### config.mk
export PLATFORM = asap7
export DESIGN_NAME = issue_scheduler
export DESIGN_NICKNAME = d
export VERILOG_FILES = /design/src/rtl/issue_scheduler.sv
export SDC_FILE = /design/constraint.sdc
export NUM_CORES = 2
export LEC_CHECK = 0
export BUFFER_PORTS_ARGS = -buffer_cell BUFx2_ASAP7_75t_R
export CAP_MARGIN = 20
export CORE_MARGIN = 1
export CORE_UTILIZATION = 35
export CORNER = WC
export CTS_CLUSTER_SIZE = 8
export DETAILED_ROUTE_END_ITERATION = 10
export HOLD_SLACK_MARGIN = 3.0
export PLACE_DENSITY = 0.53
export SLEW_MARGIN = 5
export SYNTH_ARGS = -nofsm -noshare
export SYNTH_HDL_FRONTEND = slang
export SYNTH_SLANG_ARGS = --single-unit
### constraint.sdc
# times in ps, capacitances in fF
create_clock -name clk -period 5460 [get_ports clk]
set_input_delay 1638 -clock clk [delete_from_list [all_inputs] [get_ports clk]]
set_output_delay 1638 -clock clk [all_outputs]
set_load 1 [all_outputs]
### src/rtl/issue_scheduler.sv
`default_nettype none
// =============================================================================
// Module   : issue_scheduler
// Brief    : Age-ordered out-of-order issue queue with a 64-entry register
//            busy scoreboard. Optional macro ISSUE_WAKEUP_BYPASS_EN lets a
//            same-cycle writeback make an entry eligible immediately.
// Revision : 1.0 - initial release
// =============================================================================
module issue_scheduler #(
  parameter int DEPTH = 8,
  parameter int SEQ_W = 32
) (
  input  logic                   clk,
  input  logic                   rst,
  input  logic                   enq_valid,
  output logic                   enq_ready,
  input  logic [4:0]             enq_alu_ctl,
  input  logic [5:0]             enq_rs_phys,
  input  logic [5:0]             enq_rt_phys,
  input  logic [5:0]             enq_rw_phys,
  input  logic                   enq_uses_rs,
  input  logic                   enq_uses_rt,
  input  logic                   enq_uses_rw,
  input  logic                   wb_valid,
  input  logic [5:0]             wb_phys,
  output logic                   iss_valid,
  input  logic                   iss_ready,
  output logic [4:0]             iss_alu_ctl,
  output logic [5:0]             iss_rs_phys,
  output logic [5:0]             iss_rt_phys,
  output logic [5:0]             iss_rw_phys,
  output logic                   iss_uses_rw,
  input  logic                   flush,
  output logic [$clog2(DEPTH):0] occupancy,
  output logic                   empty,
  output logic                   full
);

  localparam int                 c_IDX_W     = $clog2(DEPTH);
  localparam logic [c_IDX_W:0]   c_DEPTH_CNT = (c_IDX_W+1)'(DEPTH);

  logic [DEPTH-1:0]   vld_q, vld_d;
  logic [DEPTH-1:0]   rs_rdy_q, rs_rdy_d;
  logic [DEPTH-1:0]   rt_rdy_q, rt_rdy_d;
  logic [63:0]        busy_q, busy_d;
  logic [SEQ_W-1:0]   seq_ctr_q, seq_ctr_d;

  logic [SEQ_W-1:0]   seq_q [DEPTH];
  logic [4:0]         alu_q [DEPTH];
  logic [5:0]         rs_q  [DEPTH];
  logic [5:0]         rt_q  [DEPTH];
  logic [5:0]         rw_q  [DEPTH];
  logic [DEPTH-1:0]   urw_q;

  logic [DEPTH-1:0]   rs_ok, rt_ok, elig;
  logic [c_IDX_W-1:0] free_idx, sel_idx;
  logic [c_IDX_W:0]   occ;
  logic               sel_found, do_enq, do_iss, enq_rs_rdy, enq_rt_rdy;

  // Modular age compare: a is older than b when (a - b) wraps negative.
  function automatic logic older(input logic [SEQ_W-1:0] a, input logic [SEQ_W-1:0] b);
    logic [SEQ_W-1:0] diff;
    diff = a - b;
    return diff[SEQ_W-1];
  endfunction

  always_comb begin
    occ      = '0;
    free_idx = '0;
    for (int i = DEPTH-1; i >= 0; i--) begin
      occ = occ + (c_IDX_W+1)'(vld_q[i]);
      if (!vld_q[i]) free_idx = c_IDX_W'(i);
    end
  end

  assign occupancy = occ;
  assign empty     = (occ == '0);
  assign full      = (occ == c_DEPTH_CNT);
  assign enq_ready = ~full;

  always_comb begin
    rs_ok = '0;
    rt_ok = '0;
    elig  = '0;
    for (int i = 0; i < DEPTH; i++) begin
`ifdef ISSUE_WAKEUP_BYPASS_EN
      rs_ok[i] = rs_rdy_q[i] | (wb_valid & (wb_phys == rs_q[i]));
      rt_ok[i] = rt_rdy_q[i] | (wb_valid & (wb_phys == rt_q[i]));
`else
      rs_ok[i] = rs_rdy_q[i];
      rt_ok[i] = rt_rdy_q[i];
`endif
      elig[i] = vld_q[i] & rs_ok[i] & rt_ok[i];
    end
  end

  always_comb begin
    sel_idx   = '0;
    sel_found = 1'b0;
    for (int i = 0; i < DEPTH; i++) begin
      if (elig[i] && (!sel_found || older(seq_q[i], seq_q[sel_idx]))) begin
        sel_idx   = c_IDX_W'(i);
        sel_found = 1'b1;
      end
    end
  end

  assign iss_valid   = sel_found & ~flush & ~rst;
  assign iss_alu_ctl = alu_q[sel_idx];
  assign iss_rs_phys = rs_q[sel_idx];
  assign iss_rt_phys = rt_q[sel_idx];
  assign iss_rw_phys = rw_q[sel_idx];
  assign iss_uses_rw = urw_q[sel_idx];

  assign do_iss = iss_valid & iss_ready;
  assign do_enq = enq_valid & enq_ready & ~flush;

  assign enq_rs_rdy = ~enq_uses_rs | (enq_rs_phys == 6'd0) | ~busy_q[enq_rs_phys]
                    | (wb_valid & (wb_phys == enq_rs_phys));
  assign enq_rt_rdy = ~enq_uses_rt | (enq_rt_phys == 6'd0) | ~busy_q[enq_rt_phys]
                    | (wb_valid & (wb_phys == enq_rt_phys));

  always_comb begin
    vld_d     = vld_q;
    rs_rdy_d  = rs_rdy_q;
    rt_rdy_d  = rt_rdy_q;
    busy_d    = busy_q;
    seq_ctr_d = seq_ctr_q;
    if (flush) begin
      vld_d  = '0;
      busy_d = '0;
    end else begin
      if (wb_valid) begin
        busy_d[wb_phys] = 1'b0;
        for (int i = 0; i < DEPTH; i++) begin
          if (rs_q[i] == wb_phys) rs_rdy_d[i] = 1'b1;
          if (rt_q[i] == wb_phys) rt_rdy_d[i] = 1'b1;
        end
      end
      if (do_iss) vld_d[sel_idx] = 1'b0;
      // Enqueue is applied after the writeback clear so a same-register set wins.
      if (do_enq) begin
        vld_d[free_idx]    = 1'b1;
        rs_rdy_d[free_idx] = enq_rs_rdy;
        rt_rdy_d[free_idx] = enq_rt_rdy;
        seq_ctr_d          = seq_ctr_q + SEQ_W'(1);
        if (enq_uses_rw && (enq_rw_phys != 6'd0)) busy_d[enq_rw_phys] = 1'b1;
      end
    end
  end

  always_ff @(posedge clk) begin
    if (rst) begin
      vld_q     <= '0;
      rs_rdy_q  <= '0;
      rt_rdy_q  <= '0;
      busy_q    <= '0;
      seq_ctr_q <= '0;
    end else begin
      vld_q     <= vld_d;
      rs_rdy_q  <= rs_rdy_d;
      rt_rdy_q  <= rt_rdy_d;
      busy_q    <= busy_d;
      seq_ctr_q <= seq_ctr_d;
    end
  end

  always_ff @(posedge clk) begin
    if (do_enq) begin
      seq_q[free_idx] <= seq_ctr_q;
      alu_q[free_idx] <= enq_alu_ctl;
      rs_q[free_idx]  <= enq_rs_phys;
      rt_q[free_idx]  <= enq_rt_phys;
      rw_q[free_idx]  <= enq_rw_phys;
      urw_q[free_idx] <= enq_uses_rw;
    end
  end

endmodule
`default_nettype wire

* After elaboration in Yosys (flattened, before gate mapping)
Memory sizes are Yosys's and may differ from the RTL's.
Cells that the tools add are included.
** Word-level totals
- Register bits after elaboration :: 128
- Bits in writable memories :: 440
- Output and inout bits :: 32
- Word-level logic and storage cells :: 200
- Memories kept :: 5
** Memory list
- seq_q :: depth 8, bits a word 32, rd ports 14, clocked after Yosys merged registers in 0, write ports 1, line 48 : logic [SEQ_W-1:0] seq_q [DEPTH];
- rs_q :: depth 8, bits a word 6, rd ports 9, clocked after Yosys merged registers in 0, write ports 1, line 50 : logic [5:0] rs_q [DEPTH];
- rt_q :: depth 8, bits a word 6, rd ports 9, clocked after Yosys merged registers in 0, write ports 1, line 51 : logic [5:0] rt_q [DEPTH];
- rw_q :: depth 8, bits a word 6, rd ports 1, clocked after Yosys merged registers in 0, write ports 1, line 52 : logic [5:0] rw_q [DEPTH];
- alu_q :: depth 8, bits a word 5, rd ports 1, clocked after Yosys merged registers in 0, write ports 1, line 49 : logic [4:0] alu_q [DEPTH];
** Cells by class
- $add $sub $neg :: 15
- Magnitude comparators :: 10
- Equality and inequality tests :: 19
- Muxes and demuxes :: 71
- Bitwise logic cells :: 42
- Reduce and logical (&&, ||, !) cells :: 32
** Operator list (number)
- $mux 64 :: 4
- $sub 32x32->32 :: 7
- $eq 6x6->1 :: 18
- $mux 8 :: 9
- $and 64x64->64 :: 1
- $not 64->64 :: 1
- $or 64x64->64 :: 1
- $mux 3 :: 14
- $mux 1 :: 34
- $add 32x1->32 const B :: 1
- $lt 6x7->1 const B :: 4
- $bwmux 8 :: 3
- $and 1x1->1 :: 23
- $add 4x1->4 :: 4
- $bmux 1 s6 :: 2
- $demux 1 s6 :: 2
- $ge 6x1->1 const B :: 2
- $logic_and 1x1->1 :: 12
- $logic_not 6->1 :: 2
- $and 8x8->8 :: 1
- $lt 3x4->1 const B :: 2
- $not 8->8 :: 1
- $or 8x8->8 :: 1
- $logic_not 1->1 :: 7
- other kinds (14) :: 33

* Logic depth before layout (Yosys ltp)
An unclocked memory read counts as a cell.
- Depth after elaboration :: 47
- Gate-level depth with buffers :: 76
- Depth with buffers taken out :: 56

* Least setup slack after synthesis
No wires, ideal clock.
- Path type :: register to output
- From :: memory seq_q[0][14]
- To :: output iss_alu_ctl[0]
- Arrival time :: 3333.3 ps
- Required time :: 3822.0 ps
- Setup slack :: 488.7 ps
- Cell stages (with the launch flop) :: 72
- Path buffers :: 15
- Cells stage by stage :: DFFHQNx1 > XNOR2x1 > OA211x2 > OA211x2 > OA211x2 > AO21x1 > AND3x1 > BUFx3 > BUFx3 > OR4x1 > AO21x1 > AO221x1 > AOI211x1 > AND3x1 > OA211x2 > AOI211x1 > BUFx3 > BUFx4f > [... 36 more ...] > BUFx3 > OR3x1 > BUFx3 > BUFx2 > AO21x1 > OA211x2 > OAI22x1 > XNOR2x2 > AND4x1 > OA21x2 > OR4x1 > AND4x1 > OR3x1 > BUFx6f > AND3x1 > BUFx3 > OA211x2 > AO221x1
** RTL lines
- from (decl) :: line 48
- to (decl) :: line 28 : output logic [4:0] iss_alu_ctl,

==> results by group <==
Critical path
  – CP max stage cell: DFFHQNx1
  – Crit-path max FO: 36
  – CP required: 3822 ps
  – R2R setup slack: roughly 1900 ps
  – Most frequent CP cell: OA211x2
  – CP arrival: 3799 ps
  – Crit. End Element: output port
  – Slowest stage delay, CP: 95 ps
  – Kind of critical path: reg -> out
  – Worst Setup Start Kind: register

Synth
  – Compound-Gate Fraction of Synth Area: a little over a third
  – Post-synthesis xor/xnor area fraction: roughly 4.9%
  – Warnings, synthesis: 1
  – Sequential area share after synthesis: a little over a quarter
  – Largest family of logic cells by synthesized area: compound AO/OA/AOI/OAI gates
  – Adder-cell share of the synthesized area: 0.748%
  – Post-Syn Area: between 600 and 700 µm²
  – Area contributors post-synth: DFFHQNx1, AO21x1, OA21x2
  – Cells after Synth: 5126
  – Register bit total from synthesis: ~570
  – Simple-Gate Fraction of Synth Area: roughly a quarter
  – Net count after synthesis: between 5000 and 6000
  – Yosys top cell area share: 26.8%
  – Synth cell types: 45
  – Asr flop ratio synth: 0%
  – Area leader, netlist: DFFHQNx1
  – Syn avg cell area: between 0.1 and 0.15 µm²
  – Main synth FF type: DFFHQNx1
  – Count leader, synth: AO21x1
  – Commonest cells post-synth: AO21x1, DFFHQNx1, NAND2x1, OA21x2, BUFx2

Finish
  – Share of cells above drive strength 1: roughly a third
  – Antenna cells: 0
  – Fin nets: 5200
  – Cell Count, Final, Fillers Out: approximately 5600
  – Area of the multi-input gates: around 410 µm²
  – FF/Latch Area: 166 µm²
  – Post-layout util: a little under two fifths
  – Design area: approximately 660 µm²
  – FILL cells: about 8500
  – P&R area growth vs syn: 7.19%

Timing
  – Final setup viols: 0
  – Worst Hold Slack: ~80 ps
  – Min Tclk post-route: between 5000 and 6000 ps
  – Fmax: about 180 MHz
  – Tcrit/Tclk final: 99.6%
  – Final hold vios: 0
  – Final Skew: about 20 ps
  – Slew Limit Fails: 0
  – Worst slew pin tran: roughly 290 ps
  – Max-slew headroom: ~11%

Place
  – GPL Wtd Cong: 0.647
  – # port buffers: 69
  – Placed Area: 618 µm²
  – DPL Wire Length: roughly 15 mm
  – Inst Count DP: approximately 5300

Floorplanning
  – Initial core utilization: 35.2%
  – Die area: 1940 µm²
  – Die Width: 44.0 µm
  – Ports: 70
  – Core Area: approximately 1800 µm²
  – Die height: approximately 44 µm
  – Rows: roughly 160

Power
  – Leakage power: ~8900 nW
  – Sequential power share: 36.6%
  – Clock share of power: around two fifths
  – Switching share of total power: about 27%
  – Worst vdd ir: 0.293 mV
  – P_sw: ~84 µW
  – Combinational share of power: between 20% and 30%
  – Int Pwr: 215 µW
  – Post-layout power: between 300 and 400 µW
  – Pwr/cell area: about 470 nW/µm²

Global routing
  – Global-route usage over all layers: 12.6%
  – Largest net degree at the start of global routing: 76
  – Grt ovf: 0
  – Global-route wire length before repair: approximately 30 mm
  – Vias in the first global route: between 40000 and 50000

Clock tree
  – H-tree level count: 3
  – Clk buf depth: 3
  – Number of CTS-inserted buffers: 80
  – Root Buffer: BUFx8
  – Reg clk slew, reported paths: roughly 16 ps
  – Clock Latency Late Sink: 163 ps
  – CTS sink cnt: 568
  – CTS Hold Bufs: 0
  – CTS tree: done

Detailed routing
  – Drt first-iter violations: between 1000 and 1500
  – Vias post-DR: about 52000
  – ANT nets after route: 0
  – DRC: 0
  – Drt pass-1 iters: 5
  – Post-DR vias/cell: around 9.4
  – Routed len/inst: between 3 and 4 µm
  – Post-Route WL: ~22 mm

Outcome
  – Outcome: finished clean

Job
  – Max Cap Viol: 0

Min path
  – Hold crit path type: reg -> reg
[critical path, delay by kind of cell, from the launching register on]
family	cells	cell delay (ps)
compound gates	30	1639
xor+xnor	3	153
buf+inv	12	491
flops	1	95
simple gates	23	1189
[final timing paths]
| path | from | endpoint | cells past startpoint |
|---|---|---|---|
| max | seq_q[1][29] | iss_rt_phys[4] | 68 |
| min | busy_q[0] | busy_q[0] | 1 |
| max reg2reg | seq_q[1][29] | vld_q[2] | 67 |
| min reg2reg | busy_q[0] | busy_q[0] | 1 |
[sequential cells by signal, summed over array words and instances, names as in the netlist]
signal / count
seq_q: 256
rt_ok: 8
vld_q: 8
urw_q: 8
alu_q: 40
seq_ctr_q: 32
rs_q: 48
busy_q: 64
rt_q: 48
rs_ok: 8
rw_q: 48
[cells in the final DEF, fill, tap and decap left out, types with 27 or more instances in the layout]
cell        n
BUFx2     245
AND4x1     59
BUFx6f     42
AOI22x1    34
INVx1     350
XOR2x2     31
AO22x1     27
AOI21x1   130
OA31x2     45
OAI21x1   104
AO21x1    596
OA21x2    385
AO32x1     54
AO221x1   111
XNOR2x2   150
OA211x2   165
AOI211x1   34
OR2x2      73
MAJx2      29
OR3x1     197
OR4x1      86
DFFHQNx1  565
BUFx16f    74
AO31x2     27
AND3x1    188
BUFx3      43
NOR2x1    258
AND2x2    308
AOI221x1   34
NAND2x1   433
[cell families (layout without fill, tap and decap cells)]
| family | count (synthesis) | after routing |
|---|---|---|
| flip-flops | 568 | 568 |
| AND/OR/NAND/NOR | 1703 | 1703 |
| AO/OA/AOI/OAI | 1848 | 1848 |
| XOR/XNOR | 187 | 187 |
| adder cells (fa/ha/maj) | 33 | 33 |
| buffers and inverters | 787 | 824 |
[area by class of cell]
| type | instances | area share (%) |
|---|---|---|
| clock inverter | 7 | 0.462 |
| clock buffer | 80 | 3.68 |
| timing repair buffer | 375 | 5.39 |
| inverter | 362 | 2.42 |
| sequential | 568 | 25.0 |
| tap | 388 | 1.71 |
| multi-input combinational | 3771 | 61.3 |
[power by group through the flow]
stage	clock, mW	combinational (mW)	sequential [mW]
5_1_grt	0.129	0.0728	0.113
4_1_cts	0.125	0.0681	0.113
6_report	0.124	0.0710	0.113
3_5_place_dp	0	0.0661	0.116
2_1_floorplan	0	0.0576	0.114
3_3_place_gp	0	0.0662	0.116
[metal layers]
layer	global-route usage, %	share of wire, %	up-vias	wire, µm
M6	0	0.027	0	6
M2	30.7	39	29470	8500
M3	24.2	46	4164	10000
M5	1.70	2.0	6	442
M4	4.95	13	356	2900
M7	0	0	-	0
M1	-	-	18260	-
[what timing repair did]
| item | 4_1_cts | 5_1_grt |
|---|---|---|
| setup buffers | 32 | 90 |
| cloned | 4 | 12 |
| gates resized for setup | 53 | 124 |
| pin swaps | 8 | 66 |
| setup endpoints to repair | 24 | 24 |
| hold endpoints to repair | 0 | 0 |
[metrics by stage]
step | TNS [ps] | worst slack (ps)
global route | -31.6 | -13.4
floorplan | 0 | 489
global placement | 0 | 52.0
CTS | 0 | 4.23
detailed placement | 0 | 37.7
finish | 0 | 23.0
Note: power is estimated with default switching activity, not from simulation.
